This design was run with a modified .lib file in place of the original IHP SG13G2 PDK's. Gate delays, capacitances and power were changed (see the excerpt below), so these are not the results of the original IHP SG13G2. The PDK's .lef, .gds and wire RC files are unchanged.

## src/rtl/alu_pkg.sv

```systemverilog
// Shared ALU definitions: control FSM states and add/sub op encoding.
package alu_pkg;

    typedef enum logic [1:0] {
        IDLE = 2'd0,
        RUN  = 2'd1,
        DONE = 2'd2
    } alu_state_e;

    localparam logic ALU_ADD = 1'b0;
    localparam logic ALU_SUB = 1'b1;

endpackage

```

## src/rtl/cond_invert.sv

```systemverilog
// Width-generic conditional inverter: out = in when inv=0, ~in when inv=1.
module cond_invert #(
    parameter int WIDTH = 32
) (
    input  logic [WIDTH-1:0] in,
    input  logic             inv,
    output logic [WIDTH-1:0] out
);

    assign out = in ^ {WIDTH{inv}};

endmodule

```

## src/rtl/chunked_addsub.sv

```systemverilog
// Multi-cycle two's-complement add/subtract, CHUNK bits per cycle, LSB chunk first.
//
// state | meaning
// IDLE  | ready=1, waiting for start; outputs hold the last completed result
// RUN   | one chunk of a + b_eff + carry per cycle
// DONE  | one-cycle done pulse, result and flags valid
module chunked_addsub
    import alu_pkg::*;
#(
    parameter int WIDTH = 32,
    parameter int CHUNK = 8
) (
    input  logic             clk,
    input  logic             rst_n,
    input  logic             start,
    input  logic             sub,
    input  logic [WIDTH-1:0] a,
    input  logic [WIDTH-1:0] b,
    output logic             ready,
    output logic             done,
    output logic [WIDTH-1:0] result,
    output logic             carry_out,
    output logic             overflow,
    output logic             zero
);

    localparam int NCHUNK = WIDTH / CHUNK;
    localparam int IDXW   = (NCHUNK > 1) ? $clog2(NCHUNK) : 1;

    if (CHUNK < 1 || (WIDTH % CHUNK) != 0) begin : g_bad_chunk
        $error("chunked_addsub: CHUNK must be >= 1 and divide WIDTH");
    end

    alu_state_e        state_q, state_d;
    logic [IDXW-1:0]   idx_q, idx_d;
    logic [WIDTH-1:0]  a_q, a_d;
    logic [WIDTH-1:0]  b_q, b_d;
    logic              carry_q, carry_d;
    logic [WIDTH-1:0]  sum_q, sum_d;
    logic [WIDTH-1:0]  result_q, result_d;
    logic              carry_out_q, carry_out_d;
    logic              overflow_q, overflow_d;
    logic              zero_q, zero_d;
    logic              done_q, done_d;
    logic              ready_q, ready_d;

    logic [WIDTH-1:0]  b_eff;
    logic [CHUNK:0]    chunk_sum;
    logic [WIDTH-1:0]  sum_full;
    int                chunk_lo;
    logic              last_chunk;

    cond_invert #(.WIDTH(WIDTH)) u_inv (
        .in  (b),
        .inv (sub),
        .out (b_eff)
    );

    always_comb begin
        chunk_lo   = int'(idx_q) * CHUNK;
        chunk_sum  = {1'b0, a_q[chunk_lo +: CHUNK]} + {1'b0, b_q[chunk_lo +: CHUNK]}
                   + {{CHUNK{1'b0}}, carry_q};
        sum_full   = sum_q;
        sum_full[chunk_lo +: CHUNK] = chunk_sum[CHUNK-1:0];
        last_chunk = (idx_q == IDXW'(NCHUNK - 1));
    end

    always_comb begin
        state_d     = state_q;
        idx_d       = idx_q;
        a_d         = a_q;
        b_d         = b_q;
        carry_d     = carry_q;
        sum_d       = sum_q;
        result_d    = result_q;
        carry_out_d = carry_out_q;
        overflow_d  = overflow_q;
        zero_d      = zero_q;
        done_d      = done_q;
        ready_d     = ready_q;
        case (state_q)
            IDLE: begin
                if (start) begin
                    state_d = RUN;
                    a_d     = a;
                    b_d     = b_eff;
                    carry_d = (sub == ALU_SUB);
                    idx_d   = '0;
                    ready_d = 1'b0;
                end
            end
            RUN: begin
                sum_d   = sum_full;
                carry_d = chunk_sum[CHUNK];
                idx_d   = idx_q + 1'b1;
                if (last_chunk) begin
                    state_d     = DONE;
                    done_d      = 1'b1;
                    result_d    = sum_full;
                    carry_out_d = chunk_sum[CHUNK];
                    // b_q already holds the inverted operand, so one rule covers add and sub
                    overflow_d  = (a_q[WIDTH-1] == b_q[WIDTH-1])
                                && (sum_full[WIDTH-1] != a_q[WIDTH-1]);
                    zero_d      = (sum_full == '0);
                end
            end
            DONE: begin
                state_d = IDLE;
                done_d  = 1'b0;
                ready_d = 1'b1;
            end
            default: begin
                state_d = IDLE;
                done_d  = 1'b0;
                ready_d = 1'b1;
            end
        endcase
    end

    always_ff @(posedge clk or negedge rst_n) begin
        if (!rst_n) begin
            state_q     <= IDLE;
            idx_q       <= '0;
            a_q         <= '0;
            b_q         <= '0;
            carry_q     <= 1'b0;
            sum_q       <= '0;
            result_q    <= '0;
            carry_out_q <= 1'b0;
            overflow_q  <= 1'b0;
            zero_q      <= 1'b0;
            done_q      <= 1'b0;
            ready_q     <= 1'b1;
        end else begin
            state_q     <= state_d;
            idx_q       <= idx_d;
            a_q         <= a_d;
            b_q         <= b_d;
            carry_q     <= carry_d;
            sum_q       <= sum_d;
            result_q    <= result_d;
            carry_out_q <= carry_out_d;
            overflow_q  <= overflow_d;
            zero_q      <= zero_d;
            done_q      <= done_d;
            ready_q     <= ready_d;
        end
    end

    assign ready     = ready_q;
    assign done      = done_q;
    assign result    = result_q;
    assign carry_out = carry_out_q;
    assign overflow  = overflow_q;
    assign zero      = zero_q;

endmodule

```

## config.mk

```make
export PLATFORM = ihp-sg13g2
export DESIGN_NAME = chunked_addsub
export DESIGN_NICKNAME = d
export VERILOG_FILES = /design/src/rtl/alu_pkg.sv /design/src/rtl/cond_invert.sv /design/src/rtl/chunked_addsub.sv
export SDC_FILE = /design/constraint.sdc
export NUM_CORES = 1
export LEC_CHECK = 0
export BUFFER_PORTS_ARGS = -buffer_cell sg13g2_buf_2
export CORE_MARGIN = 22
export CORE_UTILIZATION = 45
export CTS_BUF_LIST = sg13g2_buf_8
export DETAILED_ROUTE_END_ITERATION = 16
export LIB_FILES = /design/modified/sg13g2_stdcell_typ_1p20V_25C.lib
export PLACE_DENSITY = 0.69
export SETUP_SLACK_MARGIN = 0.02
export SYNTH_ARGS = -nofsm -noshare
export SYNTH_HDL_FRONTEND = slang
export SYNTH_HIERARCHICAL = 1
export SYNTH_SLANG_ARGS = --single-unit
```

## constraint.sdc

```tcl
create_clock -name clk -period 2.5 [get_ports clk]
set_clock_uncertainty 0.2 [all_clocks]
set_input_delay 0.375 -clock clk [delete_from_list [all_inputs] [get_ports clk]]
set_output_delay 0.375 -clock clk [all_outputs]
set_load 0.01 [all_outputs]
```

## ihp-sg13g2_excerpts/config.mk

```make
# Some lines of ihp-sg13g2/config.mk
# The design's config.mk overrides what is set with ?=.
export DONT_USE_CELLS += \
sg13g2_lgcp_1 \
sg13g2_sighold \
sg13g2_slgcp_1 \
sg13g2_dfrbp_2
export IO_PLACER_V ?= Metal2
export IO_PLACER_H ?= Metal3
export CORE_MARGIN ?= 17.5
export PLACE_DENSITY ?= 0.65
export MIN_ROUTING_LAYER    ?= Metal2
export MAX_ROUTING_LAYER    ?= Metal5
```

## ihp-sg13g2_excerpts/tech.lef

```lef
# Some lines of ihp-sg13g2/lef/sg13g2_tech.lef
LAYER Metal2
  TYPE ROUTING ;
  DIRECTION VERTICAL ;
  PITCH 0.48 ;
  WIDTH 0.20 ;
END Metal2
LAYER Metal3
  TYPE ROUTING ;
  DIRECTION HORIZONTAL ;
  PITCH 0.42 ;
  WIDTH 0.20 ;
END Metal3
LAYER Metal4
  TYPE ROUTING ;
  DIRECTION VERTICAL ;
  PITCH 0.48 ;
  WIDTH 0.20 ;
END Metal4
LAYER Metal5
  TYPE ROUTING ;
  DIRECTION HORIZONTAL ;
  PITCH 0.42 ;
  WIDTH 0.20 ;
END Metal5
# Some lines of ihp-sg13g2/lef/sg13g2_stdcell.lef
SITE CoreSite
  CLASS CORE ;
  SIZE 0.48 BY 3.78 ;
END CoreSite
```

## ihp-sg13g2_excerpts/setRC.tcl

```tcl
# Some lines of ihp-sg13g2/setRC.tcl
# Resistance in kohm and capacitance in pF, per um of wire. Final timing uses extracted values instead.
set_layer_rc -layer Metal2 -resistance 2.53519E-03 -capacitance 1.69121E-04
set_layer_rc -layer Metal3 -resistance 1.54329E-03 -capacitance 1.82832E-04
set_layer_rc -layer Metal4 -resistance 6.31424E-04 -capacitance 1.66454E-04
set_layer_rc -layer Metal5 -resistance 6.84051E-04 -capacitance 8.57431E-05
set_wire_rc -signal -resistance 2.07259E-03 -capacitance 1.73072E-04
set_wire_rc -clock -resistance 2.48603E-03 -capacitance 1.44812E-04
```

## ihp-sg13g2_excerpts/modified/cells.lib

```liberty
/* modified .lib: these are not the original PDK's values */
/* An excerpt, not the whole library; the values are the modified ones that the flow read. It holds,
   for a selection of cell families, the type with the most total area after synthesis of the first
   run. Some cells of the worst setup path after synthesis of the first run are included. Delay
   tables are given for some arcs of that path, cut to the rows and columns near its slews and
   loads. Of an arc's conditions, only those that set its delay on the path are kept. Further tables
   are examples, with their first few index points only. Everything else is left out. */
/* /design/modified/sg13g2_stdcell_typ_1p20V_25C.lib (modified) */
library (sg13g2_stdcell_typ_1p20V_25C) {
  delay_model : table_lookup;
  capacitive_load_unit (1,pf);
  leakage_power_unit : "1pW";
  time_unit : "1ns";
  voltage_unit : "1V";
  nom_voltage : 1.2;
  power_lut_template (POWER_7x7ds1) {
    variable_1 : input_transition_time;
    variable_2 : total_output_net_capacitance;
  }
  lu_table_template (TIMING_DELAY_7x7ds1) {
    variable_1 : input_net_transition;
    variable_2 : total_output_net_capacitance;
  }
  power_lut_template (passive_POWER_7x1ds1) {
    variable_1 : input_transition_time;
  }
  cell (sg13g2_a21oi_1) {
    area : 9.072;
    cell_leakage_power : 137.372;
    pin (Y) {
      direction : "output";
      function : "!((A1*A2)+B1)";
      max_capacitance : 0.3;
    }
    pin (A1) {
      direction : "input";
      capacitance : 0.00352629;
    }
    pin (A2) {
      direction : "input";
      capacitance : 0.0035679;
    }
    pin (B1) {
      direction : "input";
      capacitance : 0.0033676;
    }
  }
  cell (sg13g2_a21oi_2) {
    area : 14.5152;
    pin (Y) {
      direction : "output";
      function : "!((A1*A2)+B1)";
      max_capacitance : 0.6;
      timing () {
        related_pin : "B1";
        timing_sense : negative_unate;
        timing_type : combinational;
        when : "(A1 * !A2)";
        cell_rise (TIMING_DELAY_7x7ds1) {
          index_1 ("0.0186, 0.0966");
          index_2 ("0.001, 0.0468");
          values ( \
            "0.0466311, 0.20555", \
            "0.076623, 0.246423" \
          );
        }
      }
    }
    pin (A1) {
      direction : "input";
      capacitance : 0.00680126;
    }
    pin (A2) {
      direction : "input";
      capacitance : 0.00711393;
    }
    pin (B1) {
      direction : "input";
      capacitance : 0.00659893;
    }
  }
  cell (sg13g2_and2_1) {
    area : 9.072;
    cell_leakage_power : 199.535;
    pin (X) {
      direction : "output";
      function : "(A*B)";
      max_capacitance : 0.3;
    }
    pin (A) {
      direction : "input";
      capacitance : 0.00279682;
    }
    pin (B) {
      direction : "input";
      capacitance : 0.00278973;
    }
  }
  cell (sg13g2_and3_1) {
    area : 12.7008;
    pin (X) {
      direction : "output";
      function : "(A*B*C)";
      max_capacitance : 0.3;
      timing () {
        related_pin : "C";
        timing_sense : positive_unate;
        timing_type : combinational;
        cell_fall (TIMING_DELAY_7x7ds1) {
          index_1 ("0.0186, 0.0966");
          index_2 ("0.001, 0.0234");
          values ( \
            "0.0870972, 0.161038", \
            "0.135573, 0.21042" \
          );
        }
      }
    }
    pin (A) {
      direction : "input";
      capacitance : 0.00278929;
    }
    pin (B) {
      direction : "input";
      capacitance : 0.00276585;
    }
    pin (C) {
      direction : "input";
      capacitance : 0.00277473;
    }
  }
  cell (sg13g2_buf_16) {
    area : 45.36;
    cell_leakage_power : 2008.82;
    pin (X) {
      direction : "output";
      function : "A";
      max_capacitance : 4.8;
    }
    pin (A) {
      direction : "input";
      capacitance : 0.0208009;
    }
  }
  cell (sg13g2_buf_4) {
    area : 14.5152;
    pin (X) {
      direction : "output";
      function : "A";
      max_capacitance : 1.2;
      timing () {
        related_pin : "A";
        timing_sense : positive_unate;
        timing_type : combinational;
        cell_fall (TIMING_DELAY_7x7ds1) {
          index_1 ("0.0186, 0.0966");
          index_2 ("0.001, 0.0936");
          values ( \
            "0.0705624, 0.14311", \
            "0.112825, 0.186512" \
          );
        }
      }
    }
    pin (A) {
      direction : "input";
      capacitance : 0.00451662;
    }
  }
  cell (sg13g2_dfrbpq_1) {
    area : 48.9888;
    cell_leakage_power : 566.673;
    pin (Q) {
      direction : "output";
      function : "IQ";
      max_capacitance : 0.3;
      timing () {
        related_pin : "CLK";
        timing_sense : non_unate;
        timing_type : rising_edge;
        cell_rise (TIMING_DELAY_7x7ds1) {
          index_1 ("0.0186, 0.0966, 0.174");
          index_2 ("0.001, 0.0234");
          values ( \
            "0.175069, 0.248143", \
            "0.217149, 0.290866", \
            "0.245898, 0.31948" \
          );
        }
      }
    }
    pin (CLK) {
      direction : "input";
      capacitance : 0.00382216;
      internal_power () {
        rise_power (passive_POWER_7x1ds1) {
          index_1 ("0.0186, 0.0966, 0.174");
          values ( \
            "0.0209889, 0.0202549, 0.0203051" \
          );
        }
      }
    }
    pin (D) {
      direction : "input";
      capacitance : 0.00195908;
    }
    pin (RESET_B) {
      direction : "input";
      capacitance : 0.00701959;
    }
    ff (IQ,IQN) {
      clear : "RESET_B'";
      clocked_on : "CLK";
      next_state : "D";
    }
  }
  cell (sg13g2_inv_1) {
    area : 5.4432;
    cell_leakage_power : 131.047;
    pin (Y) {
      direction : "output";
      function : "!(A)";
      max_capacitance : 0.3;
      timing () {
        related_pin : "A";
        timing_sense : negative_unate;
        timing_type : combinational;
        cell_rise (TIMING_DELAY_7x7ds1) {
          index_1 ("0.0186, 0.0966, 0.174");
          index_2 ("0.001, 0.0234, 0.039");
          values ( \
            "0.0191252, 0.0789541, 0.119167", \
            "0.0370451, 0.118462, 0.160278", \
            "0.0459971, 0.149758, 0.19645" \
          );
        }
      }
    }
    pin (A) {
      direction : "input";
      capacitance : 0.00398576;
    }
  }
  cell (sg13g2_mux2_1) {
    area : 18.144;
    cell_leakage_power : 497.605;
    pin (X) {
      direction : "output";
      function : "(!S*A0)+(S*A1)";
      max_capacitance : 0.3;
      internal_power () {
        related_pin : "S";
        rise_power (POWER_7x7ds1) {
          index_1 ("0.0186, 0.0966");
          index_2 ("0.001, 0.0234, 0.039");
          values ( \
            "0.0127075, 0.0132403, 0.0132788", \
            "0.0125796, 0.0130854, 0.0131672" \
          );
        }
      }
    }
    pin (A0) {
      direction : "input";
      capacitance : 0.00333666;
    }
    pin (A1) {
      direction : "input";
      capacitance : 0.00346153;
    }
    pin (S) {
      direction : "input";
      capacitance : 0.00606037;
    }
  }
  cell (sg13g2_mux4_1) {
    area : 38.1024;
    pin (X) {
      direction : "output";
      function : "(A0*(!S0*!S1))+(A1*(S0*!S1))+(A2*(!S0*S1))+(A3*(S0*S1))";
      max_capacitance : 0.3;
      timing () {
        related_pin : "S0";
        timing_sense : negative_unate;
        timing_type : combinational;
        when : "(A2 * !A3 * S1)";
        cell_fall (TIMING_DELAY_7x7ds1) {
          index_1 ("0.0186, 0.0966");
          index_2 ("0.001, 0.0234, 0.039");
          values ( \
            "0.175352, 0.248201, 0.284405", \
            "0.210985, 0.283708, 0.320009" \
          );
        }
      }
    }
    pin (A0) {
      direction : "input";
      capacitance : 0.00333888;
    }
    pin (A1) {
      direction : "input";
      capacitance : 0.00331169;
    }
    pin (A2) {
      direction : "input";
      capacitance : 0.00333726;
    }
    pin (A3) {
      direction : "input";
      capacitance : 0.00341137;
    }
    pin (S0) {
      direction : "input";
      capacitance : 0.00989854;
    }
    pin (S1) {
      direction : "input";
      capacitance : 0.00602166;
    }
  }
  cell (sg13g2_nand2_1) {
    area : 7.2576;
    cell_leakage_power : 173.866;
    pin (Y) {
      direction : "output";
      function : "!(A*B)";
      max_capacitance : 0.3;
      timing () {
        related_pin : "A";
        timing_sense : negative_unate;
        timing_type : combinational;
        cell_rise (TIMING_DELAY_7x7ds1) {
          index_1 ("0.0186, 0.0966, 0.174");
          index_2 ("0.001, 0.0234");
          values ( \
            "0.0229452, 0.0877289", \
            "0.0441427, 0.130808", \
            "0.0547211, 0.164941" \
          );
        }
      }
    }
    pin (A) {
      direction : "input";
      capacitance : 0.00406916;
    }
    pin (B) {
      direction : "input";
      capacitance : 0.00419915;
    }
  }
  cell (sg13g2_nor2_1) {
    area : 7.2576;
    cell_leakage_power : 104.484;
    pin (Y) {
      direction : "output";
      function : "!(A+B)";
      max_capacitance : 0.3;
      timing () {
        related_pin : "B";
        timing_sense : negative_unate;
        timing_type : combinational;
        cell_fall (TIMING_DELAY_7x7ds1) {
          index_1 ("0.3294, 0.6408, 1.263");
          index_2 ("0.001, 0.0234");
          values ( \
            "0.106059, 0.316561", \
            "0.134478, 0.432409", \
            "0.167891, 0.591985" \
          );
        }
      }
    }
    pin (A) {
      direction : "input";
      capacitance : 0.00346638;
    }
    pin (B) {
      direction : "input";
      capacitance : 0.00332773;
    }
  }
  cell (sg13g2_o21ai_1) {
    area : 9.072;
    cell_leakage_power : 135.505;
    pin (Y) {
      direction : "output";
      function : "!((A1+A2)*B1)";
      max_capacitance : 0.3;
      timing () {
        related_pin : "A1";
        timing_sense : negative_unate;
        timing_type : combinational;
        cell_fall (TIMING_DELAY_7x7ds1) {
          index_1 ("0.0186, 0.0966, 0.174");
          index_2 ("0.001, 0.0234, 0.039");
          values ( \
            "0.0430987, 0.131487, 0.191669", \
            "0.0680873, 0.164196, 0.224814", \
            "0.083594, 0.191857, 0.254869" \
          );
        }
      }
    }
    pin (A1) {
      direction : "input";
      capacitance : 0.00374242;
    }
    pin (A2) {
      direction : "input";
      capacitance : 0.00370807;
    }
    pin (B1) {
      direction : "input";
      capacitance : 0.00356269;
    }
  }
  cell (sg13g2_or2_1) {
    area : 9.072;
    cell_leakage_power : 206.811;
    pin (X) {
      direction : "output";
      function : "(A+B)";
      max_capacitance : 0.3;
      timing () {
        related_pin : "A";
        timing_sense : positive_unate;
        timing_type : combinational;
        cell_fall (TIMING_DELAY_7x7ds1) {
          index_1 ("0.0186, 0.0966, 0.174, 0.3294");
          index_2 ("0.001, 0.0234");
          values ( \
            "0.143729, 0.243933", \
            "0.189236, 0.290715", \
            "0.221022, 0.325109", \
            "0.267119, 0.376503" \
          );
        }
      }
    }
    pin (A) {
      direction : "input";
      capacitance : 0.00320937;
    }
    pin (B) {
      direction : "input";
      capacitance : 0.00298626;
    }
  }
  cell (sg13g2_xor2_1) {
    area : 14.5152;
    cell_leakage_power : 208.843;
    pin (X) {
      direction : "output";
      function : "(A^B)";
      max_capacitance : 0.3;
      timing () {
        related_pin : "A";
        timing_sense : non_unate;
        timing_type : combinational;
        cell_rise (TIMING_DELAY_7x7ds1) {
          index_1 ("0.0186, 0.0966");
          index_2 ("0.001, 0.0234");
          values ( \
            "0.0775186, 0.25168", \
            "0.115288, 0.295372" \
          );
        }
      }
      internal_power () {
        related_pin : "B";
        rise_power (POWER_7x7ds1) {
          index_1 ("0.0186, 0.0966, 0.174");
          index_2 ("0.001, 0.0234");
          values ( \
            "0.0147689, 0.0138987", \
            "0.0133205, 0.0132051", \
            "0.012997, 0.013041" \
          );
        }
      }
    }
    pin (A) {
      direction : "input";
      capacitance : 0.0075263;
    }
    pin (B) {
      direction : "input";
      capacitance : 0.00672765;
    }
  }
}
```

The following results are with the modified .lib, not the original.
* The excerpt's cells in the synthesized netlist of the first run
Instances and area:
- dfrbpq_1 | count 133, total area 6515.5 µm²
- mux2_1 | count 112, total area 2032.1 µm²
- mux4_1 | count 16, total area 609.6 µm²
- xor2_1 | count 36, total area 522.5 µm²
- buf_16 | count 6, total area 272.2 µm²
- o21ai_1 | count 29, total area 263.1 µm²
- nand2_1 | count 28, total area 203.2 µm²
- a21oi_1 | count 17, total area 154.2 µm²
- nor2_1 | count 19, total area 137.9 µm²
- inv_1 | count 19, total area 103.4 µm²
- and2_1 | count 11, total area 99.8 µm²
- or2_1 | count 9, total area 81.6 µm²
- and3_1 | count 3, total area 38.1 µm²
- buf_4 | count 2, total area 29.0 µm²
- a21oi_2 | count 1, total area 14.5 µm²
- other types (19) | count 123, total area 1277.1 µm²
- total | count 564, total area 12354.0 µm²

* Cell delays on the worst setup path before layout of the first run
No wires, ideal clock.
Launch: kind register to register, clock arrival at the launching flip-flop 0.0000 ns
Arc by arc:
- dfrbpq_1 | timing arc CLK -> Q, edges rise -> rise, input slew 0.0000 ns, output load 0.0212 pF, cell delay 0.2306 ns
- buf_16 | timing arc A -> X, edges rise -> rise, input slew 0.1058 ns, output load 0.0919 pF, cell delay 0.1298 ns
- mux4_1 | timing arc S0 -> X, edges rise -> fall, input slew 0.0452 ns, output load 0.0257 pF, cell delay 0.2658 ns
- or2_1 | timing arc A -> X, edges fall -> fall, input slew 0.0966 ns, output load 0.0068 pF, cell delay 0.2153 ns
- and3_1 | timing arc C -> X, edges fall -> fall, input slew 0.0620 ns, output load 0.0043 pF, cell delay 0.1251 ns
- buf_4 | timing arc A -> X, edges fall -> fall, input slew 0.0342 ns, output load 0.0202 pF, cell delay 0.0941 ns
- a21oi_2 | timing arc B1 -> Y, edges fall -> rise, input slew 0.0348 ns, output load 0.0313 pF, cell delay 0.1596 ns
- nor3_2 | timing arc A -> Y, edges rise -> fall, input slew 0.1836 ns, output load 0.0066 pF, cell delay 0.1344 ns
- nor4_2 | timing arc A -> Y, edges fall -> rise, input slew 0.0866 ns, output load 0.0247 pF, cell delay 0.4245 ns
- nor2_1 | timing arc B -> Y, edges rise -> fall, input slew 0.4114 ns, output load 0.0035 pF, cell delay 0.1392 ns
- a221oi_1 | timing arc A2 -> Y, edges fall -> rise, input slew 0.1168 ns, output load 0.0038 pF, cell delay 0.2087 ns
- o21ai_1 | timing arc A1 -> Y, edges rise -> fall, input slew 0.1392 ns, output load 0.0020 pF, cell delay 0.0811 ns
At the end point: arrival 2.2081 ns, data required time 2.1590 ns, setup slack -0.0490 ns

The following results are with the modified .lib, not the original.
==> results.sh, run 1 <==
export IMPL_synth_top_area_frac=0.527
export IMPL_h_tree_depth=5
export IMPL_clock_tree_buffer_depth=3
export IMPL_drc=0
export IMPL_core_area_sq_um=26900
export IMPL_worstMarginPinSlew_ns=0.420
export IMPL_post_route_period_util=1.00
export IMPL_wire_per_inst_um=29.5
export IMPL_initial_core_util=0.459
export IMPL_die_x_um=210
export IMPL_drt_metal2_wl_um=13200
export IMPL_crit_family="simple AND/OR/NAND/NOR gates"
export IMPL_syn_to_final_growth_pct=26.7
export IMPL_grt_pass1_wl_um=37700
export IMPL_syn_nets=632
export IMPL_crit_fanout=8
export IMPL_fmax_ghz=0.399
export IMPL_hpwl_um=19000
export IMPL_initialDrtViolationCount=290
export IMPL_synth_common_cells="dfrbpq_1 (133), mux2_1 (112), xor2_1 (36)"
export IMPL_clk_pin_slew_ns=0.03
export IMPL_overflow=0
export IMPL_syn_area_sq_um=12400
export IMPL_slew_headroom=0.832
export IMPL_chipHeight_um=210
export IMPL_ant_nets=0
export IMPL_fin_ws_ns=-0.00372
export IMPL_yosysMostFrequentCell="dfrbpq_1"
export IMPL_syn_avg_cell_area_sq_um=21.9
export IMPL_yosys_area_top_type="dfrbpq_1"
export IMPL_grt_setup_unrepaired="yes"
export IMPL_hold_violations=0
export IMPL_status="finished with violations"
export IMPL_crit_chain="buf_16, mux4_1, xnor2_1, buf_1, mux2_1, o21ai_1, nor4_2, nor4_2, nor4_2, nand3b_1, o21ai_1"
export IMPL_wl_metal4_um=931
export IMPL_gp_congestion=0.566
export IMPL_totalWireLength_um=24900
export IMPL_grt_total_usage=0.0747
export IMPL_synth_area_leaders="dfrbpq_1 (53%), mux2_1 (16%), mux4_1 (4.9%)"
export IMPL_dpl_cell_area_sq_um=13800
export IMPL_place_ws_ns=-0.0725
export IMPL_wl_metal3_um=10800
export IMPL_final_min_clock_period_ns=2.50
export IMPL_cts_tree="done"
export IMPL_startpoint_type="register"
export IMPL_yosysSeqAreaShare=0.527
export IMPL_clockRootBuffer="buf_8"
export IMPL_num_rows=43
export IMPL_antenna_found_initial=0
export IMPL_crit_arrival_ns=2.53
export IMPL_drive_gt1_frac=0.232
export IMPL_final_core_util=0.581
export IMPL_criticalPathCategory="register to register"
export IMPL_synth_cells=564
export IMPL_clkSinkCount=133
export IMPL_crit_slowest_cell="mux4_1"
export IMPL_dr_max_layer_used="Metal4"
export IMPL_insertion_delay_ns=0.38
export IMPL_fin_area_sq_um=15600
export IMPL_avgViaCountPerCell=6.09
export IMPL_grt_pass1_vias=5402
export IMPL_hp_class="input port to register"
export IMPL_cp_slowest_stage_delay_ns=0.28
export IMPL_ys_types=34
export IMPL_tap_cells=0
export IMPL_cp_data_required_time_ns=2.53
export IMPL_violations="fanout limit, setup timing"
export IMPL_num_io_pins=105
export IMPL_max_cap_violations=0
export IMPL_setup_viol=1
export IMPL_grt_max_degree=17
export IMPL_drv_slew=0
export IMPL_cts_buffers=49
export IMPL_dieArea_sq_um=44000
export IMPL_drv_fanout=1
export IMPL_final_nets=909
export IMPL_end_kind="register"
export IMPL_via_count=5149
export IMPL_first_pass_iters=4
export IMPL_io_buffers=104
export IMPL_ys_flop_type="dfrbpq_1"
export IMPL_cp_num_buf_inv=2
export IMPL_ys_warnings_count=4
export IMPL_cpMostUsedCell="nor4_2"
export IMPL_ys_ff_latch=133
export IMPL_diodes=0
cell type report:
cell class,count,area (sq um)
fill,1346,11300
sequential,133,6520
multi-input combinational,378,5330
timing repair buffer,260,2510
clock buffer,49,1160
inverter,19,103
clock inverter,6,32.7
metrics by stage:
stage | TNS (ns) | instances | hold WS [ns]
after global placement | -0.0979 | 747 | 0.106
after global routing | -0.458 | 845 | 0.0527
after detailed placement | -0.0725 | 747 | 0.118
after CTS | 0 | 833 | 0.00225
final | -0.00372 | 845 | 0.0818
after floorplan | 0 | 564 | 0.0951
worst paths after layout:
path	start	end	slack (ns)	cells past startpoint
worst max-delay path	idx_q[0]	zero	-0.004	11
worst min-delay path	b[6]	b_q[6]	0.08	3
worst max register to register	idx_q[0]	zero	-0.004	11
worst min register to register	result[0]	result[0]	0.13	2
max in group asynchronous	rst_n	result[13]	1.27	3
min in group asynchronous	rst_n	done	0.28	2
worst min-delay path, stage by stage:
cell    delay [ns]
buf_2         0.06
xor2_1        0.08
mux2_1        0.10
flip-flops by register name, summed over array words and instances (netlist names):
| signal | flops |
|---|---|
| a_q | 32 |
| b_q | 32 |
| result | 32 |
| sum_q | 27 |
| idx_q | 2 |
| state_q | 2 |
| carry_out | 1 |
| carry_q | 1 |
| done | 1 |
| overflow | 1 |
| ready | 1 |
| zero | 1 |
cells in the final DEF (no fill, tap or decap), drive strengths merged, types with 2 or more instances in the layout:
| master | count |
|---|---|
| a221oi | 5 |
| dfrbpq | 133 |
| inv | 25 |
| nand2 | 28 |
| xnor2 | 10 |
| nand3b | 3 |
| nor2 | 21 |
| nor2b | 7 |
| xor2 | 36 |
| or2 | 10 |
| nand4 | 7 |
| a21o | 8 |
| nor3 | 14 |
| or3 | 2 |
| buf | 277 |
| and3 | 3 |
| nor4 | 9 |
| a22oi | 6 |
| mux4 | 16 |
| mux2 | 112 |
| a21oi | 18 |
| nand2b | 7 |
| nand3 | 15 |
| and2 | 11 |
| dlygate4sd3 | 32 |
| o21ai | 29 |
cell families after synthesis:
logic type      Yosys count  share of synthesized area
compound gates           66                     0.0543
xor+xnor                 46                     0.0540
buf+inv                  53                     0.0483
flops                   133                      0.527
mux                     128                      0.214
simple gates            138                      0.102
what timing repair did:
| item | CTS | global route |
|---|---|---|
| pin swaps | 3 | 7 |
| cloned | 0 | 0 |
| setup endpoints to repair | 1 | 10 |
| endpoints found under the hold margin | 26 | 6 |
| hold buffers | 26 | 6 |
| gates resized for setup | 4 | 14 |
| setup buffers | 5 | 6 |
metal layers:
metal | GRT usage | vias up
Metal4 | 0.00181 | 0
Metal1 | - | 2690
Metal2 | 0.186 | 2332
Metal3 | 0.118 | 127
Metal5 | 0 | -
Power of run 1 is not shown: default switching activity piles up to over one toggle a cycle in this logic, so the estimate is an artifact.
==> inputs of run 2 (changes only) <==
==> constraint.sdc (replaced) <==
create_clock -name clk -period 2.5 [get_ports clk]
set_clock_uncertainty 0.2 [all_clocks]
set_input_delay 0.125 -clock clk [delete_from_list [all_inputs] [get_ports clk]]
set_output_delay 0.125 -clock clk [all_outputs]
set_load 0.01 [all_outputs]
The following results are with the modified .lib, not the original.
==> run 2 against run 1 <==
Wire length fell by 0.10%. First-iteration DRC count fell by 19%. Non-clock buffer count rose by 41. Global-route usage rose by 0.085 points. Critical path depth did not move. Flip-flop and latch count did not move. The flow finishes with violations (fanout limit). Utilization rose by 2.4 points. Hold slack got worse by 0.072 ns. Setup slack improved by 0.059 ns. Count of clock-buffer cells in the layout did not move. Die area did not move.
==> results.sh, run 2 (synthesis gave the netlist of run 1 again) <==
export IMPL_insertion_delay_ns=0.38
export IMPL_clkSinkCount=133
export IMPL_overflow=0
export IMPL_grt_max_degree=17
export IMPL_use_metal2=0.187
export IMPL_grt_pass1_vias=5701
export IMPL_wire_per_inst_um=28.1
export IMPL_clk_pin_slew_ns=0.03
export IMPL_fin_tns_setup_ns=0
export IMPL_crit_start="idx_q[0]"
export IMPL_criticalPathCategory="register to register"
export IMPL_violations="fanout limit"
export IMPL_cp_slowest_stage_delay_ns=0.26
export IMPL_clockRootBuffer="buf_8"
export IMPL_drc=0
export IMPL_final_min_clock_period_ns=2.44
export IMPL_io_buffers=104
export IMPL_totalWireLength_um=24900
export IMPL_grt_pass1_wl_um=38500
export IMPL_max_cap_violations=0
export IMPL_drv_slew=0
export IMPL_avgViaCountPerCell=5.94
export IMPL_end_kind="register"
export IMPL_initial_core_util=0.459
export IMPL_setup_viol=0
export IMPL_final_common_cell="dfrbpq_1"
export IMPL_final_cell_mix="dfrbpq_1 (131), buf_2 (123), mux2_1 (112), buf_1 (103), dlygate4sd3_1 (68)"
export IMPL_dpl_cell_area_sq_um=13700
export IMPL_final_instance_count_excl_fill=886
export IMPL_status="finished with violations"
export IMPL_ant_nets=0
export IMPL_holdWs_ns=0.00963
export IMPL_startpoint_type="register"
export IMPL_crit_chain="buf_16, mux4_1, or2_2, and3_2, a21oi_2, nor3_2, nor4_2, buf_4, nor2_2, a221oi_1, o21ai_1"
export IMPL_grt_total_usage=0.0755
export IMPL_tap_cells=0
export IMPL_via_count=5261
export IMPL_place_inst=746
export IMPL_n_fill_cell=1269
export IMPL_final_nets=950
export IMPL_first_pass_iters=4
export IMPL_crit_slowest_cell="dfrbpq_2"
export IMPL_crit_fanout=8
export IMPL_h_tree_depth=5
export IMPL_use_metal4=0
export IMPL_crit_arrival_ns=2.48
export IMPL_clock_tree_buffer_depth=3
export IMPL_busiest_layer="Metal2"
export IMPL_cp_data_required_time_ns=2.54
export IMPL_grt_setup_unrepaired="yes"
export IMPL_slew_headroom=0.832
export IMPL_core_area_sq_um=26900
export IMPL_gp_congestion=0.565
export IMPL_fmax_ghz=0.409
export IMPL_timing_rr_start="idx_q[0]"
export IMPL_syn_to_final_growth_pct=32.0
export IMPL_worstMarginPinSlew_ns=0.421
export IMPL_antenna_found_initial=0
export IMPL_num_io_pins=105
export IMPL_initialDrtViolationCount=235
export IMPL_cp_num_buf_inv=2
export IMPL_crit_family="simple AND/OR/NAND/NOR gates"
export IMPL_die_x_um=210
export IMPL_num_rows=43
export IMPL_hp_start="sub"
export IMPL_fin_area_sq_um=16300
export IMPL_drv_fanout=1
export IMPL_dieArea_sq_um=44000
export IMPL_hold_violations=0
export IMPL_drive_gt1_frac=0.233
export IMPL_cts_tree="done"
export IMPL_chipHeight_um=210
export IMPL_hp_class="input port to register"
export IMPL_metal3_usage=0.122
export IMPL_cts_buffers=49
export IMPL_hpwl_um=18600
export IMPL_post_route_period_util=0.978
export IMPL_diodes=0
[run 2: changes by cell type in the layout (fill, tap and decap cells not counted), moves of 3 or more]
| cell | delta |
|---|---|
| nor2_2 | +3 |
| buf_2 | +4 |
| dlygate4sd3_1 | +36 |
| nor2_1 | -3 |
[run 2: path summary, 6_finish.rpt]
path / end / slack (ns) / cells past startpoint
worst max-delay path: zero / 0.06 / 11
worst min-delay path: b_q[23] / 0.01 / 3
worst max register to register: zero / 0.06 / 11
worst min register to register: result[0] / 0.12 / 2
max in group asynchronous: b_q[28] / 1.41 / 4
min in group asynchronous: a_q[4] / 0.04 / 2
[run 2: worst reg2reg max path: cells and delay by family (launching register included)]
kind | cells | stage delay [ns]
simple gates | 5 | 0.83
mux | 1 | 0.24
flops | 1 | 0.26
buf+inv | 2 | 0.32
compound gates | 3 | 0.46
[run 2: cell type report]
class,instances,area [sq um],area share
Clock inverter,6,32.7,0.00200
Sequential cell,133,6520,0.400
Multi-Input combinational cell,378,5350,0.328
Clock buffer,49,1160,0.0709
Timing Repair Buffer,301,3140,0.193
Inverter,19,103,0.00634
[run 2: layer usage]
metal   part of all wire  wire length [um]
Metal5                 0                 0
Metal4             0.020               491
Metal3              0.44             10900
Metal2              0.54             13500
[run 2: what timing repair did]
item,CTS,global route
endpoints found under the hold margin,68,0
setup endpoints to repair,2,18
gates resized for setup,5,22
hold buffers,68,0
setup buffers,8,9
pin swaps,4,18
[run 2: stage by stage]
stage | setup slack [ns] | util
2_1_floorplan | 0.0214 | -
3_3_place_gp | 0.0367 | 0.511
3_5_place_dp | -0.0367 | 0.511
4_1_cts | 0.0228 | 0.599
5_1_grt | -0.0507 | 0.606
6_report | 0.0555 | 0.606
Power of run 2 is left out for the same reason.
==> inputs of run 3 (changes only) <==
--- a/config.mk
+++ b/config.mk
@@ -5,6 +5,7 @@
 export SDC_FILE = /design/constraint.sdc
 export NUM_CORES = 1
 export LEC_CHECK = 0
+export ABC_AREA = 1
 export BUFFER_PORTS_ARGS = -buffer_cell sg13g2_buf_2
 export CORE_MARGIN = 22
 export CORE_UTILIZATION = 45
@@ -13,6 +14,7 @@
 export LIB_FILES = /design/modified/sg13g2_stdcell_typ_1p20V_25C.lib
 export PLACE_DENSITY = 0.69
 export SETUP_SLACK_MARGIN = 0.02
+export SKIP_LAST_GASP = 1
 export SYNTH_ARGS = -nofsm -noshare
 export SYNTH_HDL_FRONTEND = slang
 export SYNTH_HIERARCHICAL = 1
The following results are with the modified .lib, not the original.
==> run 3 against run 2 <==
The run ends with fanout limit, setup timing unresolved. Area after synthesis grew 3.2%. Register-to-register slack lost 0.28 ns. Setup slack lost 0.28 ns. Count of clock-buffer cells in the layout is the same. Critical path depth grew 13. Design area grew 4.5%. Sequential share of layout area shrank 1.4 points. Flip-flop and latch count grew 1. Critical path type unchanged. Largest cell class unchanged.
==> results.sh, run 3 <==
export IMPL_syn_to_final_growth_pct=33.6
export IMPL_cp_data_required_time_ns=2.52
export IMPL_reg2regPathDepth=24
export IMPL_grt_total_usage=0.0817
export IMPL_dpl_cell_area_sq_um=14400
export IMPL_grt_pass1_vias=6702
export IMPL_fin_area_sq_um=17000
export IMPL_status="finished with violations"
export IMPL_drv_slew=0
export IMPL_final_nets=1239
export IMPL_diodes=0
export IMPL_hp_start="start"
export IMPL_drc=0
export IMPL_ant_nets=0
export IMPL_synth_area_leaders="dfrbpq_1 (51%), nand2_1 (11%), o21ai_1 (7.0%)"
export IMPL_die_x_um=212
export IMPL_initialDrtViolationCount=237
export IMPL_io_buffers=104
export IMPL_h_tree_depth=5
export IMPL_yosysSeqAreaShare=0.515
export IMPL_totalWireLength_um=27300
export IMPL_end_kind="register"
export IMPL_fmax_ghz=0.367
export IMPL_max_cap_violations=0
export IMPL_clkSinkCount=134
export IMPL_ys_warnings_count=4
export IMPL_wire_per_inst_um=23.2
export IMPL_criticalPathCategory="register to register"
export IMPL_hpwl_um=20400
export IMPL_num_io_pins=105
export IMPL_ys_flop_type="dfrbpq_1"
export IMPL_n_fill_cell=1424
export IMPL_slew_headroom=0.860
export IMPL_avgViaCountPerCell=5.41
export IMPL_ys_types=29
export IMPL_worstHoldPathCells=6
export IMPL_synth_common_cells="nand2_1 (187), dfrbpq_1 (134), o21ai_1 (98)"
export IMPL_synth_top_area_frac=0.515
export IMPL_hp_class="input port to register"
export IMPL_r2r_end="zero"
export IMPL_via_count=6366
export IMPL_seq_area_sq_um=6570
export IMPL_cts_tree="done"
export IMPL_fin_ws_ns=-0.226
export IMPL_busiest_layer="Metal2"
export IMPL_holdWs_ns=0.0236
export IMPL_worstMarginPinSlew_ns=0.351
export IMPL_drv_fanout=1
export IMPL_hold_violations=0
export IMPL_insertion_delay_ns=0.37
export IMPL_final_min_clock_period_ns=2.73
export IMPL_final_common_cell="nand2_1"
export IMPL_crit_arrival_ns=2.75
export IMPL_multi_input_area_sq_um=5060
export IMPL_use_metal2=0.202
export IMPL_violations="fanout limit, setup timing"
export IMPL_final_cell_mix="nand2_1 (178), buf_1 (160), buf_2 (135), dfrbpq_1 (132), o21ai_1 (98)"
export IMPL_drive_gt1_frac=0.231
export IMPL_use_metal4=0.000791
export IMPL_clk_pin_slew_ns=0.03
export IMPL_holdPathEnd="idx_q[1]"
export IMPL_dieArea_sq_um=45100
export IMPL_grt_pass1_wl_um=42600
export IMPL_num_rows=44
export IMPL_startpoint_type="register"
export IMPL_grt_max_degree=17
export IMPL_syn_avg_cell_area_sq_um=16.1
export IMPL_chipHeight_um=212
export IMPL_timing_rr_start="idx_q[1]"
export IMPL_setup_viol=23
export IMPL_yosys_area_top_type="dfrbpq_1"
export IMPL_post_route_period_util=1.09
export IMPL_synth_cells=791
export IMPL_fin_tns_setup_ns=-1.99
export IMPL_first_pass_iters=4
export IMPL_grt_setup_unrepaired="yes"
export IMPL_syn_area_sq_um=12700
export IMPL_tap_cells=0
export IMPL_yosysMostFrequentCell="nand2_1"
export IMPL_reg2reg_slack_ns=-0.23
export IMPL_gp_congestion=0.530
export IMPL_ys_ff_latch=134
export IMPL_initial_core_util=0.456
export IMPL_overflow=0
export IMPL_antenna_found_initial=0
export IMPL_clock_tree_buffer_depth=3
export IMPL_core_area_sq_um=27900
export IMPL_metal3_usage=0.132
export IMPL_cts_buffers=49
export IMPL_crit_fanout=4
export IMPL_syn_nets=859
export IMPL_clockRootBuffer="buf_8"
==> run 3: changes by cell type in the layout (fill, tap and decap cells not counted), sizes merged, moves of 14 or more <==
cell | previous run | this run
buf | 282 | 351
nor3 | 14 | 0
mux4 | 16 | 0
o21ai | 29 | 98
nand2 | 28 | 236
mux2 | 112 | 48
xor2 | 36 | 6
inv | 25 | 104
nand2b | 7 | 28
==> run 3: worst max-delay path by stage <==
stage          startpoint       end  slack (ns)
2_1_floorplan    idx_q[0]      zero       0.009
3_3_place_gp     idx_q[0]      zero       -0.18
3_5_place_dp     idx_q[0]      zero       -0.28
4_1_cts          idx_q[1]  overflow       -0.17
5_1_grt          idx_q[0]      zero       -0.43
6_report         idx_q[1]      zero       -0.23
==> run 3: cell families after synthesis <==
group | after synthesis | synth area share
buffers and inverters | 135 | 0.0927
XOR/XNOR | 6 | 0.00683
multiplexers | 48 | 0.0683
flip-flops | 134 | 0.515
AO/OA/AOI/OAI | 139 | 0.104
AND/OR/NAND/NOR | 329 | 0.213
==> run 3: layout make-up <==
cell class | instances | share of cell area
multi-input cells | 522 | 0.297
repair buffers | 367 | 0.212
clock buffers | 49 | 0.0679
inverters | 97 | 0.0357
flip-flops and latches | 134 | 0.386
clock inverters | 7 | 0.00224
==> run 3: routing by layer <==
layer   vias up  routed length [um]  share of wire
Metal5        -                  44         0.0016
Metal4        5                 724          0.027
Metal3      116               12100           0.44
Metal2     2827               14400           0.53
Metal1     3418                   -              -
==> run 3: worst max-delay path, stage by stage, from the launching register on <==
cell,delay [ns]
dfrbpq_2,0.23
nor2_2,0.17
buf_1,0.17
nand2_1,0.07
o21ai_1,0.05
inv_1,0.04
nand2b_1,0.06
nand2b_1,0.09
nand2_2,0.06
o21ai_1,0.19
nand2_2,0.10
nand2_2,0.07
nand2_2,0.07
nand2_2,0.04
nand2_2,0.08
nand2_2,0.05
nand2_2,0.09
buf_1,0.13
nand2_2,0.07
nand2_1,0.06
o21ai_1,0.07
nand3_1,0.13
nor2_1,0.14
nand2b_1,0.08
o21ai_1,0.07
==> run 3: repair_timing <==
action | in CTS | in global routing
pin swaps | 14 | 18
endpoints found under the setup margin | 25 | 33
endpoints found under the hold margin | 67 | 0
gates cloned | 0 | 0
setup buffers | 30 | 10
resized for setup | 17 | 20
hold buffers | 65 | 0
==> run 3: metrics by stage <==
stage          utilization  worst slack (ns)  instances
2_1_floorplan            -           0.00893        791
3_3_place_gp         0.516            -0.178       1024
3_5_place_dp         0.516            -0.282       1024
4_1_cts              0.607            -0.166       1173
5_1_grt              0.610            -0.432       1176
6_report             0.610            -0.226       1176
Power of run 3 is left out for the same reason.
